### config.mk
export PLATFORM = asap7
export DESIGN_NAME = mul_scheduler
export DESIGN_NICKNAME = d
export VERILOG_FILES = /design/src/rtl/mul_scheduler.sv
export SDC_FILE = /design/constraint.sdc
export NUM_CORES = 1
export LEC_CHECK = 0
export BUFFER_PORTS_ARGS = -buffer_cell BUFx2_ASAP7_75t_R
export CORE_ASPECT_RATIO = 0.7
export CORE_UTILIZATION = 55
export CORNER = BC
export CTS_BUF_LIST = BUFx2_ASAP7_75t_R
export CTS_CLUSTER_DIAMETER = 8
export DETAILED_ROUTE_END_ITERATION = 6
export GPL_ROUTABILITY_DRIVEN = 0
export GPL_TIMING_DRIVEN = 0
export PLACE_DENSITY_LB_ADDON = 0.05
export SLEW_MARGIN = 20
export SYNTH_ARGS = -nofsm -noshare
export SYNTH_HDL_FRONTEND = slang
export SYNTH_SLANG_ARGS = --single-unit
### constraint.sdc
# times in ps, capacitances in fF
create_clock -name clk -period 330 [get_ports clk]
set_input_delay 33 -clock clk [delete_from_list [all_inputs] [get_ports clk]]
set_output_delay 33 -clock clk [all_outputs]
set_load 5 [all_outputs]
### src/rtl/mul_scheduler.sv
`timescale 1ns/1ps
// mul_scheduler: two-requester round-robin front end for a fixed-latency,
// non-stallable floating-point multiplier, with a result FIFO feeding a
// valid/ready writeback port. Issue credit counts in-flight operations plus
// buffered results, so a returning result always has a FIFO slot.
// Optional feature: define MUL_SCHED_SCOREBOARD_EN to block requests whose
// destination tag still has a pending writeback (busy_mask tracking).
module mul_scheduler #(
    parameter int FIFO_DEPTH = 4
) (
    input  logic        clk,
    input  logic        nrst,
    input  logic        req0,
    input  logic        req1,
    input  logic [31:0] op0_a,
    input  logic [31:0] op0_b,
    input  logic [31:0] op1_a,
    input  logic [31:0] op1_b,
    input  logic [3:0]  dest0,
    input  logic [3:0]  dest1,
    output logic        gnt0,
    output logic        gnt1,
    output logic        mulEna,
    output logic [31:0] operand1,
    output logic [31:0] operand2,
    output logic [3:0]  in_dest,
    input  logic        done,
    input  logic [31:0] result,
    input  logic [3:0]  out_dest,
    output logic        wb_valid,
    output logic [31:0] wb_data,
    output logic [3:0]  wb_dest,
    input  logic        wb_ready,
    output logic [15:0] busy_mask
);

    localparam int PW = $clog2(FIFO_DEPTH);
    localparam int CW = PW + 1;
    localparam logic [CW:0] DEPTH_V = (CW+1)'(FIFO_DEPTH);

    logic              r_rr_ptr;     // 0: requester 0 preferred
    logic [CW-1:0]     r_inflight;   // operations inside the multiplier
    logic [CW-1:0]     r_count;      // FIFO occupancy
    logic [PW-1:0]     r_wr_ptr;
    logic [PW-1:0]     r_rd_ptr;
    logic [35:0]       r_mem [FIFO_DEPTH];
    logic [31:0]       r_op1;
    logic [31:0]       r_op2;
    logic [3:0]        r_dest;

    logic              w_pop;
    logic              w_push;
    logic              w_grant;
    logic              w_credit;
    logic [CW:0]       w_outstanding;
    logic              w_blk0;
    logic              w_blk1;
    logic              w_elig0;
    logic              w_elig1;
    logic [35:0]       w_head;

    assign wb_valid      = (r_count != '0);
    assign w_pop         = wb_valid & wb_ready;
    // A done with nothing in flight is a leftover from before reset.
    assign w_push        = done & (r_inflight != '0);
    assign w_outstanding = {1'b0, r_inflight} + {1'b0, r_count};
    // A pop in the same cycle frees a slot, so a full pipeline can still issue.
    assign w_credit      = (w_outstanding < DEPTH_V) | w_pop;
    assign w_head        = r_mem[r_rd_ptr];
    assign wb_data       = wb_valid ? w_head[31:0]  : 32'd0;
    assign wb_dest       = wb_valid ? w_head[35:32] : 4'd0;

`ifdef MUL_SCHED_SCOREBOARD_EN
    logic [15:0] r_busy;
    assign w_blk0    = r_busy[dest0];
    assign w_blk1    = r_busy[dest1];
    assign busy_mask = r_busy;

    // Pending-write flags: clear on the popped tag, then set the granted tag (set wins).
    always_ff @(posedge clk or negedge nrst) begin
        if (!nrst) begin
            r_busy <= '0;
        end else begin
            r_busy <= (r_busy & ~(w_pop ? (16'd1 << wb_dest) : 16'd0))
                      | (w_grant ? (16'd1 << in_dest) : 16'd0);
        end
    end
`else
    assign w_blk0    = 1'b0;
    assign w_blk1    = 1'b0;
    assign busy_mask = 16'd0;
`endif

    // nrst gates eligibility so grants drop the instant reset asserts.
    assign w_elig0 = nrst & req0 & w_credit & ~w_blk0;
    assign w_elig1 = nrst & req1 & w_credit & ~w_blk1;
    assign w_grant = gnt0 | gnt1;

    // Round-robin arbitration and combinational issue to the multiplier.
    always_comb begin
        gnt0     = 1'b0;
        gnt1     = 1'b0;
        mulEna   = 1'b0;
        operand1 = r_op1;
        operand2 = r_op2;
        in_dest  = r_dest;
        if (w_elig0 && w_elig1) begin
            gnt0 = ~r_rr_ptr;
            gnt1 = r_rr_ptr;
        end else begin
            gnt0 = w_elig0;
            gnt1 = w_elig1;
        end
        if (gnt0) begin
            mulEna   = 1'b1;
            operand1 = op0_a;
            operand2 = op0_b;
            in_dest  = dest0;
        end else if (gnt1) begin
            mulEna   = 1'b1;
            operand1 = op1_a;
            operand2 = op1_b;
            in_dest  = dest1;
        end
    end

    // Control state: arbitration pointer, credit counters, FIFO pointers, held operands.
    always_ff @(posedge clk or negedge nrst) begin
        if (!nrst) begin
            r_rr_ptr   <= 1'b0;
            r_inflight <= '0;
            r_count    <= '0;
            r_wr_ptr   <= '0;
            r_rd_ptr   <= '0;
            r_op1      <= '0;
            r_op2      <= '0;
            r_dest     <= '0;
        end else begin
            if (w_grant) begin
                r_rr_ptr <= gnt0;
                r_op1    <= operand1;
                r_op2    <= operand2;
                r_dest   <= in_dest;
            end
            r_inflight <= r_inflight + CW'(w_grant) - CW'(w_push);
            r_count    <= r_count + CW'(w_push) - CW'(w_pop);
            if (w_push) r_wr_ptr <= r_wr_ptr + 1'b1;
            if (w_pop)  r_rd_ptr <= r_rd_ptr + 1'b1;
        end
    end

    // Result storage; contents only become visible through the occupancy count.
    always_ff @(posedge clk) begin
        if (w_push) r_mem[r_wr_ptr] <= {out_dest, result};
    end

endmodule

Yosys cells after proc, flatten, opt, wreduce, memory -nomap -nowiden
Memories as Yosys holds them, arrays and structs flattened.
Cells that the tools add are included.
{ "word_totals": {"n_memories": 1, "rom_bits": 0, "in_bits": 178, "ff_bits": 79, "ramBits": 144, "latch_bits": 0} }
{ "mem_list": {"columns": ["name", "depth", "width", "read_ports", "rd_ports_with_merged_regs", "wr", "line_no", "rtl"], "rows": [
  ["r_mem", 4, 36, 1, 0, 1, "46", "logic [35:0] r_mem [FIFO_DEPTH];"]
]} }
{ "classes": {"multipliers": 0, "eq_ne": 0, "add_sub_neg": 7, "n_reduce_logical": 3, "magnitude_cmp": 1, "div": 0, "bitwise_logic": 9, "n_mux": 14, "n_shift": 0} }
{ "op_table": {"columns": ["op", "count"], "rows": [
  ["32-bit two-way mux", 5],
  ["4-bit two-way mux", 3],
  ["3-bit by 1-bit adder with 3-bit output", 2],
  ["1-bit AND", 6],
  ["1-bit two-way mux", 6],
  ["3-bit nonzero test", 2],
  ["3-bit by 1-bit subtractor with 3-bit output", 2],
  ["2-bit by 1-bit adder with 2-bit output (second input constant)", 2],
  ["3-bit by 3-bit adder with 4-bit output", 1],
  ["4-bit by 3-bit less-than comparator with 1-bit output (second input constant)", 1],
  ["1-bit OR", 2],
  ["1-bit logical AND", 1],
  ["1-bit NOT", 1]
]} }

Logic depth before layout (Yosys ltp)
Gate-level depths: netlist (run 1).
{ "depth": {"depth_word": 9, "ltp_mapped": 10} }

Worst setup path after synthesis (run 1)
OpenSTA, ideal clock, no wires.
{ "synth_timing": {"path_kind": "reg2out", "start": "register r_inflight[1]", "end": "output port in_dest[0]", "arrival_time_ps": 223.9, "stages_incl_launch_ff": 11, "slack_ps": 73.1, "required_time_ps": 297.0, "cell_sequence": "DFFASRHQNx1 -> BUFx3 -> OAI22x1 -> AO21x1 -> BUFx3 -> AO21x1 -> BUFx6f -> INVx4 -> BUFx12f -> BUFx6f -> OA31x2"} }
{ "synth_via": {"elab_chain_cells": 8, "elab_cells_between_ends": 10} }
{ "synth_lines": {"columns": ["item", "line_no", "rtl"], "rows": [
  ["start: declaration", "42", "logic [CW-1:0] r_inflight;"],
  ["start signal: assignment", "145", "r_inflight <= r_inflight + CW'(w_grant) - CW'(w_push);"],
  ["3-bit by 3-bit adder with 4-bit output *", "66", "assign w_outstanding = {1'b0, r_inflight} + {1'b0, r_count};"],
  ["4-bit by 3-bit less-than comparator with 1-bit output *", "68", "assign w_credit = (w_outstanding < DEPTH_V) | w_pop;"],
  ["1-bit OR *", "68", null],
  ["1-bit AND, on equally long branches", "95, 96", null],
  ["1-bit logical AND", "107", "if (w_elig0 && w_elig1) begin"],
  ["1-bit two-way mux", "107", null],
  ["4-bit two-way mux", "119", "end else if (gnt1) begin"],
  ["4-bit two-way mux *", "114", "if (gnt0) begin"],
  ["end: declaration", "26", "output logic [3:0] in_dest,"]
]} }
Every way passes the cells marked *; elsewhere a longest branch is shown, timed or not.

Final worst setup path (run 1)
{ "layout_timing": {"start": "register r_count[1]", "end": "output port operand2[12]"} }
{ "layout_via": {"elab_chain_cells": 8, "elab_cells_between_ends": 12} }
{ "layout_lines": {"columns": ["item", "line_no", "rtl"], "rows": [
  ["start: declaration", "43", "logic [CW-1:0] r_count;"],
  ["start signal: assignment", "146", "r_count <= r_count + CW'(w_push) - CW'(w_pop);"],
  ["3-bit by 3-bit adder with 4-bit output or 3-bit nonzero test (tied branches)", "66, 62", null],
  ["4-bit by 3-bit less-than comparator with 1-bit output or 1-bit AND (tied branches)", "68, 63", null],
  ["1-bit OR *", "68", null],
  ["1-bit AND, on equally long branches", "95, 96", null],
  ["1-bit logical AND", "107", null],
  ["1-bit two-way mux", "107", null],
  ["32-bit two-way mux", "119", null],
  ["32-bit two-way mux *", "114", null],
  ["end: declaration", "25", "output logic [31:0] operand2,"]
]} }
Marked as above.

==> results.sh, run 1 <==
export IMPL_stdcell_count=2421
export IMPL_path_cells="BUFx3, AND3x4, OR5x1, BUFx3, BUFx2, OA211x2, OA31x2, BUFx6f"
export IMPL_cts_buffers=39
export IMPL_rows=60
export IMPL_pre_cts_ws_ps=-24.9
export IMPL_setup_viol_count_final=4
export IMPL_final_min_clock_period_ps=331
export IMPL_final_max_slew_viol_count=0
export IMPL_switching_power_uw=3390
export IMPL_ff2ff_setup_slack_ps=60
export IMPL_htreeDepth=2
export IMPL_avgViaCountPerCell=7.49
export IMPL_cp_common_cell="BUFx3"
export IMPL_p_leak_uw=0.158
export IMPL_hp_class="in2async"
export IMPL_r2r_start="r_count[2]$_DFF_PN0_"
export IMPL_fp_dieH_um=18.4
export IMPL_grt_pass1_vias=16534
export IMPL_crit_slowest_cell="DFFASRHQNx1"
export IMPL_clk_path_buf_depth=3
export IMPL_rsz0062_at_grt="true"
export IMPL_critPathMaxFanout=5
export IMPL_max_freq_mhz=3020
export IMPL_dp_hpwl_mm=3.88
export IMPL_fin_skew_ps=7.36
export IMPL_slew_limit_headroom=0.677
export IMPL_synth_cell_type_count=37
export IMPL_worst_slew_pin_slew_ps=103
export IMPL_grt_pass1_wl_mm=8.60
export IMPL_path_buf_inv=4
export IMPL_wl_mm=5.76
export IMPL_placedCellCount=1989
export IMPL_cp_end_kind="primary output"
export IMPL_required_ps=297
export IMPL_firstDrtPassIters=5
export IMPL_violations="setup timing"
export IMPL_crit_cells=8
export IMPL_critPathTopFamily="buffers and inverters"
export IMPL_comb_power_share=0.662
export IMPL_die_w_um=25.5
export IMPL_gr_usage_all_layers=0.143
export IMPL_fin_ws_ps=-0.604
export IMPL_cts_tree="done"
export IMPL_ios=302
export IMPL_criticalPathCategory="reg2out"
export IMPL_ir_drop_v=0.0130
export IMPL_synthMostInstantiatedCell="OA21x2"
export IMPL_p_sw_frac=0.398
export IMPL_initial_core_util=0.559
export IMPL_post_route_period_util=1.00
export IMPL_core_area_um2=380
export IMPL_synth_top_area_share=0.198
export IMPL_netlist_instances=1491
export IMPL_gr_total_overflow=0
export IMPL_cp_start_kind="flop"
export IMPL_async_flop_share=0.354
export IMPL_clkLatencyLatePin_ps=71
export IMPL_synth_top_cells_by_count="OA21x2, BUFx2, NAND2x1"
export IMPL_path_clk_slew_ps=20
export IMPL_cp_arrival_ps=298
export IMPL_drc=0
export IMPL_drive_gt1_frac=0.625
export IMPL_final_nets=2456
export IMPL_area_growth_pct=32.3
export IMPL_whs_ps=8.68
export IMPL_netlist_area_um2=212
export IMPL_ys_flop_type="DFFHQNx1"
export IMPL_wl_per_cell_um=2.38
export IMPL_postRouteAntennaNets=0
export IMPL_n_antenna_cell=0
export IMPL_hold_viol=0
export IMPL_drtIter0Drc=362
export IMPL_io_buffers=283
export IMPL_maxCapViolCount=0
export IMPL_dieArea_um2=470
export IMPL_ff2ff_path_depth=10
export IMPL_slowest_delay_ps=45
export IMPL_seqPwrFrac=0.265
export IMPL_synthTopCellsByArea="DFFHQNx1, DFFASRHQNx1, OA31x2"
export IMPL_timing_rr_end="r_inflight[2]$_DFF_PN0_"
export IMPL_outcome="finished, violations left"
export IMPL_avgSynthCellArea_um2=0.142
export IMPL_cts_sinks=223
export IMPL_pwr_share_clk=0.073
export IMPL_vias=18134
export IMPL_cts_root_buffer_cell="BUFx2"
export IMPL_yosysSeqAreaShare=0.339
export IMPL_ys_warn_count=1
export IMPL_grt_start_max_net_pins=31
export IMPL_p_per_area_mw_per_mm2=30400
export IMPL_internal_power_uw=5130
export IMPL_synth_largest_area_cell="DFFHQNx1"
export IMPL_ys_seq_elements=223
## worst max path at each step
stage,start,endpoint,slack [ps]
after floorplan,r_inflight[1]$_DFF_PN0_,in_dest[0],73
after global routing,r_count[1]$_DFF_PN0_,operand1[14],-15
after global placement,nrst,operand1[9],-93
after CTS,r_count[1]$_DFF_PN0_,operand1[26],-8
final,r_count[1]$_DFF_PN0_,operand2[12],-0.6
after detailed placement,nrst,operand1[9],-25
## final cells by class
type                            instances  area [um^2]
Timing Repair Buffer                  653         54.5
Inverter                              152         6.79
Clock inverter                          9        0.554
Buffer                                173         15.3
Fill cell                            1887         99.0
Clock buffer                           57         4.16
Sequential cell                       223         71.9
Multi-Input combinational cell        939          120
Tap cell                              120         3.50
Tie cell                               95         4.16
## flip-flops by register name (all words and copies together) (netlist names)
name / cells
r_wr_ptr: 2
r_rr_ptr: 1
r_op1: 32
r_inflight: 3
r_mem: 144
r_dest: 4
r_op2: 32
r_rd_ptr: 2
r_count: 3
## stage by stage
stage | util | TNS, ps | power, uW | instance area, um^2
2_1_floorplan | - | 0 | 6200 | 216
3_3_place_gp | 0.633 | -8622 | 7060 | 240
3_5_place_dp | 0.635 | -1220 | 7100 | 241
4_1_cts | 0.732 | -277 | 8450 | 278
5_1_grt | 0.739 | -767 | 8760 | 281
6_report | 0.739 | -1.17 | 8520 | 281
## layout by cell type, fill, tap and decap left out, drive strengths merged, types with 2 or more instances in the layout
cell	Yosys	layout
OA21	177	177
NOR2	74	74
OAI21	4	4
NAND2	151	151
DFFHQN	144	144
AND3	3	3
OA31	132	132
AO21	77	77
TIELO	1	16
OA211	142	142
DFFASRHQN	79	79
INV	152	161
AND4	69	69
TIEHI	1	79
AND2	6	6
AO211	69	69
AND5	2	2
AO31	4	4
OR4	7	7
FA	2	2
BUF	175	883
NOR3	2	2
XNOR2	9	9
OR3	2	2
## cell families (layout without fill, tap and decap cells)
group                    Yosys count  after routing  share of synthesized area
adder cells (fa/ha/maj)            2              2                    0.00192
other                              2             95                   0.000412
AND/OR/NAND/NOR                  319            319                      0.139
XOR/XNOR                          10             10                    0.00756
buffers and inverters            327           1044                     0.0969
flip-flops                       223            223                      0.339
AO/OA/AOI/OAI                    608            608                      0.415
## worst min-delay path, cell delays in order
cell	delay [ps]
BUFx2	10
BUFx3	14
BUFx2	13
BUFx2	33
## power groups by stage
stage	logic (uW)	registers [uW]	clock network (uW)
final	5640	2260	620
after global routing	5810	2290	663
after floorplan	3920	2280	0
after global placement	4760	2300	0
after CTS	5570	2260	623
after detailed placement	4790	2310	0
## per-layer routing
layer / GRT usage / vias to the layer above / wire [um]
M5: 0.0459 / 2 / 289
M2: 0.350 / 9732 / 2140
M1: - / 6764 / -
M3: 0.267 / 1379 / 2590
M6: 0 / 0 / 0
M7: 0 / - / 0
M4: 0.0399 / 257 / 742
## repair_timing
item,CTS,global route
setup buffers,20,6
resized for setup,247,30
cloned,7,1
pin swaps,42,21
endpoints found under the setup margin,69,69
endpoints found under the hold margin,264,57
hold buffers,316,18
(Power assumes the default switching activity.)
==> run 2, diff against run 1 <==
--- a/config.mk
+++ b/config.mk
@@ -15,6 +15,7 @@
 export GPL_ROUTABILITY_DRIVEN = 0
 export GPL_TIMING_DRIVEN = 0
 export PLACE_DENSITY_LB_ADDON = 0.05
+export SETUP_SLACK_MARGIN = 15.0
 export SLEW_MARGIN = 20
 export SYNTH_ARGS = -nofsm -noshare
 export SYNTH_HDL_FRONTEND = slang
==> run 2 against run 1 <==
  * Global-route usage about the same
  * Flip-flop and latch count unchanged
  * Final cell count about the same
  * The run still ends with setup timing unresolved
  * Clock skew down 0.69 ps
  * Sequential power about the same
==> results.sh, run 2 (synthesis gave the netlist of run 1 again) <==
export IMPL_critPathMaxFanout=5
export IMPL_wl_mm=5.78
export IMPL_grt_pass1_vias=16556
export IMPL_core_area_um2=380
export IMPL_cts_root_buffer_cell="BUFx2"
export IMPL_drc=0
export IMPL_top_regs="r_mem (144), r_op1 (32), r_op2 (32)"
export IMPL_dr_wl_m3_mm=2.60
export IMPL_avgViaCountPerCell=7.53
export IMPL_ir_drop_v=0.0130
export IMPL_clkLatencyLatePin_ps=70
export IMPL_p_per_area_mw_per_mm2=30400
export IMPL_cp_end_kind="primary output"
export IMPL_ios=302
export IMPL_postRouteAntennaNets=0
export IMPL_final_core_utilization=0.739
export IMPL_wl_m4_um=728
export IMPL_area_growth_pct=32.3
export IMPL_n_antenna_cell=0
export IMPL_grt_start_max_net_pins=31
export IMPL_maxCapViolCount=0
export IMPL_cts_tree="done"
export IMPL_layout_commonest_cell="BUFx2"
export IMPL_path_clk_slew_ps=19
export IMPL_required_ps=297
export IMPL_largest_reg_flops=144
export IMPL_setup_viol_count_final=40
export IMPL_gr_usage_all_layers=0.143
export IMPL_ff2ff_setup_slack_ps=59
export IMPL_violations="setup timing"
export IMPL_cp_arrival_ps=301
export IMPL_fin_skew_ps=6.67
export IMPL_hold_viol=0
export IMPL_dieArea_um2=470
export IMPL_post_route_period_util=1.01
export IMPL_fp_dieH_um=18.4
export IMPL_fin_setup_tns_ps=-83.2
export IMPL_vias=18242
export IMPL_fin_ws_ps=-3.61
export IMPL_mostFrequentLayoutCells="BUFx2, OA21x2, INVx1"
export IMPL_drtIter0Drc=377
export IMPL_hold_path_depth=4
export IMPL_rows=60
export IMPL_dp_hpwl_mm=3.88
export IMPL_final_min_clock_period_ps=334
export IMPL_final_nets=2458
export IMPL_wl_per_cell_um=2.39
export IMPL_cts_buffers=39
export IMPL_clk_path_buf_depth=3
export IMPL_htreeDepth=2
export IMPL_outcome="finished, violations left"
export IMPL_regMostFlops="r_mem"
export IMPL_fillers=1890
export IMPL_rsz0062_at_grt="true"
export IMPL_top_layer="M6"
export IMPL_drive_gt1_frac=0.624
export IMPL_holdPathEnd="r_rd_ptr[1]$_DFFE_PN0P_"
export IMPL_hold_start="wb_ready"
export IMPL_wl_m2_mm=2.16
export IMPL_slew_limit_headroom=0.680
export IMPL_worst_slew_pin_slew_ps=102
export IMPL_initial_core_util=0.559
export IMPL_criticalPathCategory="reg2out"
export IMPL_final_max_slew_viol_count=0
export IMPL_hp_class="in2reg"
export IMPL_grt_pass1_wl_mm=8.62
export IMPL_p_leak_uw=0.158
export IMPL_max_freq_mhz=3000
export IMPL_gr_total_overflow=0
export IMPL_firstDrtPassIters=4
export IMPL_ff2ff_path_depth=10
export IMPL_cts_sinks=223
export IMPL_r2r_start="r_count[2]$_DFF_PN0_"
export IMPL_timing_rr_end="r_inflight[2]$_DFF_PN0_"
export IMPL_io_buffers=283
export IMPL_die_w_um=25.5
export IMPL_cp_start_kind="flop"
run 2: layer usage:
layer | vias to the layer above | track usage
M7 | - | 0
M2 | 9792 | 0.350
M5 | 6 | 0.0459
M3 | 1401 | 0.268
M6 | 0 | 0
M1 | 6768 | -
M4 | 275 | 0.0394
run 2: final cells by class:
cell class	count	area, um^2	area share
tap	120	3.50	0.0125
sequential	223	71.9	0.256
buffer	175	15.2	0.0542
timing repair buffer	653	54.7	0.195
tie	95	4.16	0.0148
inverter	152	6.77	0.0241
clock buffer	57	4.16	0.0148
clock inverter	9	0.554	0.00197
multi-input combinational	939	120	0.426
run 2: repair_timing:
item,in CTS,in global routing
cloned,7,3
hold buffers,316,18
endpoints found under the setup margin,69,98
resized for setup,254,9
pin swaps,42,11
endpoints found under the hold margin,264,57
setup buffers,20,4
run 2: critical path: stages, from the launching register on:
cell	delay [ps]
DFFASRHQNx1	45
BUFx3	20
OAI22x1	15
AO21x1	21
BUFx6f	14
AO21x1	16
BUFx6f	15
INVx8	7
BUFx6f	18
BUFx12f	15
OA31x2	23
BUFx6f	14
run 2: worst max path at each step:
| stage | cells past startpoint | slack [ps] | to | start |
|---|---|---|---|---|
| global route | 11 | -18 | in_dest[0] | r_count[1]$_DFF_PN0_ |
| detailed placement | 10 | -25 | operand1[9] | nrst |
| floorplan | 10 | 73 | in_dest[0] | r_inflight[1]$_DFF_PN0_ |
| finish | 11 | -4 | in_dest[0] | r_count[1]$_DFF_PN0_ |
| global placement | 9 | -93 | operand1[9] | nrst |
| CTS | 11 | -7 | operand1[26] | r_count[1]$_DFF_PN0_ |
run 2: per-stage QoR:
| step | cells | setup WS (ps) | hold slack (ps) | power (uW) | area (um^2) |
|---|---|---|---|---|---|
| floorplan | 1584 | 73.1 | 16.1 | 6200 | 216 |
| global placement | 1987 | -92.5 | 44.9 | 7060 | 240 |
| detailed placement | 1989 | -24.9 | 44.7 | 7100 | 241 |
| CTS | 2398 | -7.14 | 0.0882 | 8460 | 278 |
| global route | 2423 | -18.3 | 1.69 | 8760 | 281 |
| finish | 2423 | -3.61 | 7.92 | 8520 | 281 |
run 2: power breakdown:
group | internal, uW | total, uW | switching (uW) | leakage (uW)
Clock | 234 | 620 | 386 | 0.00281
Sequential | 1930 | 2260 | 323 | 0.0309
Combinational | 2960 | 5650 | 2680 | 0.124
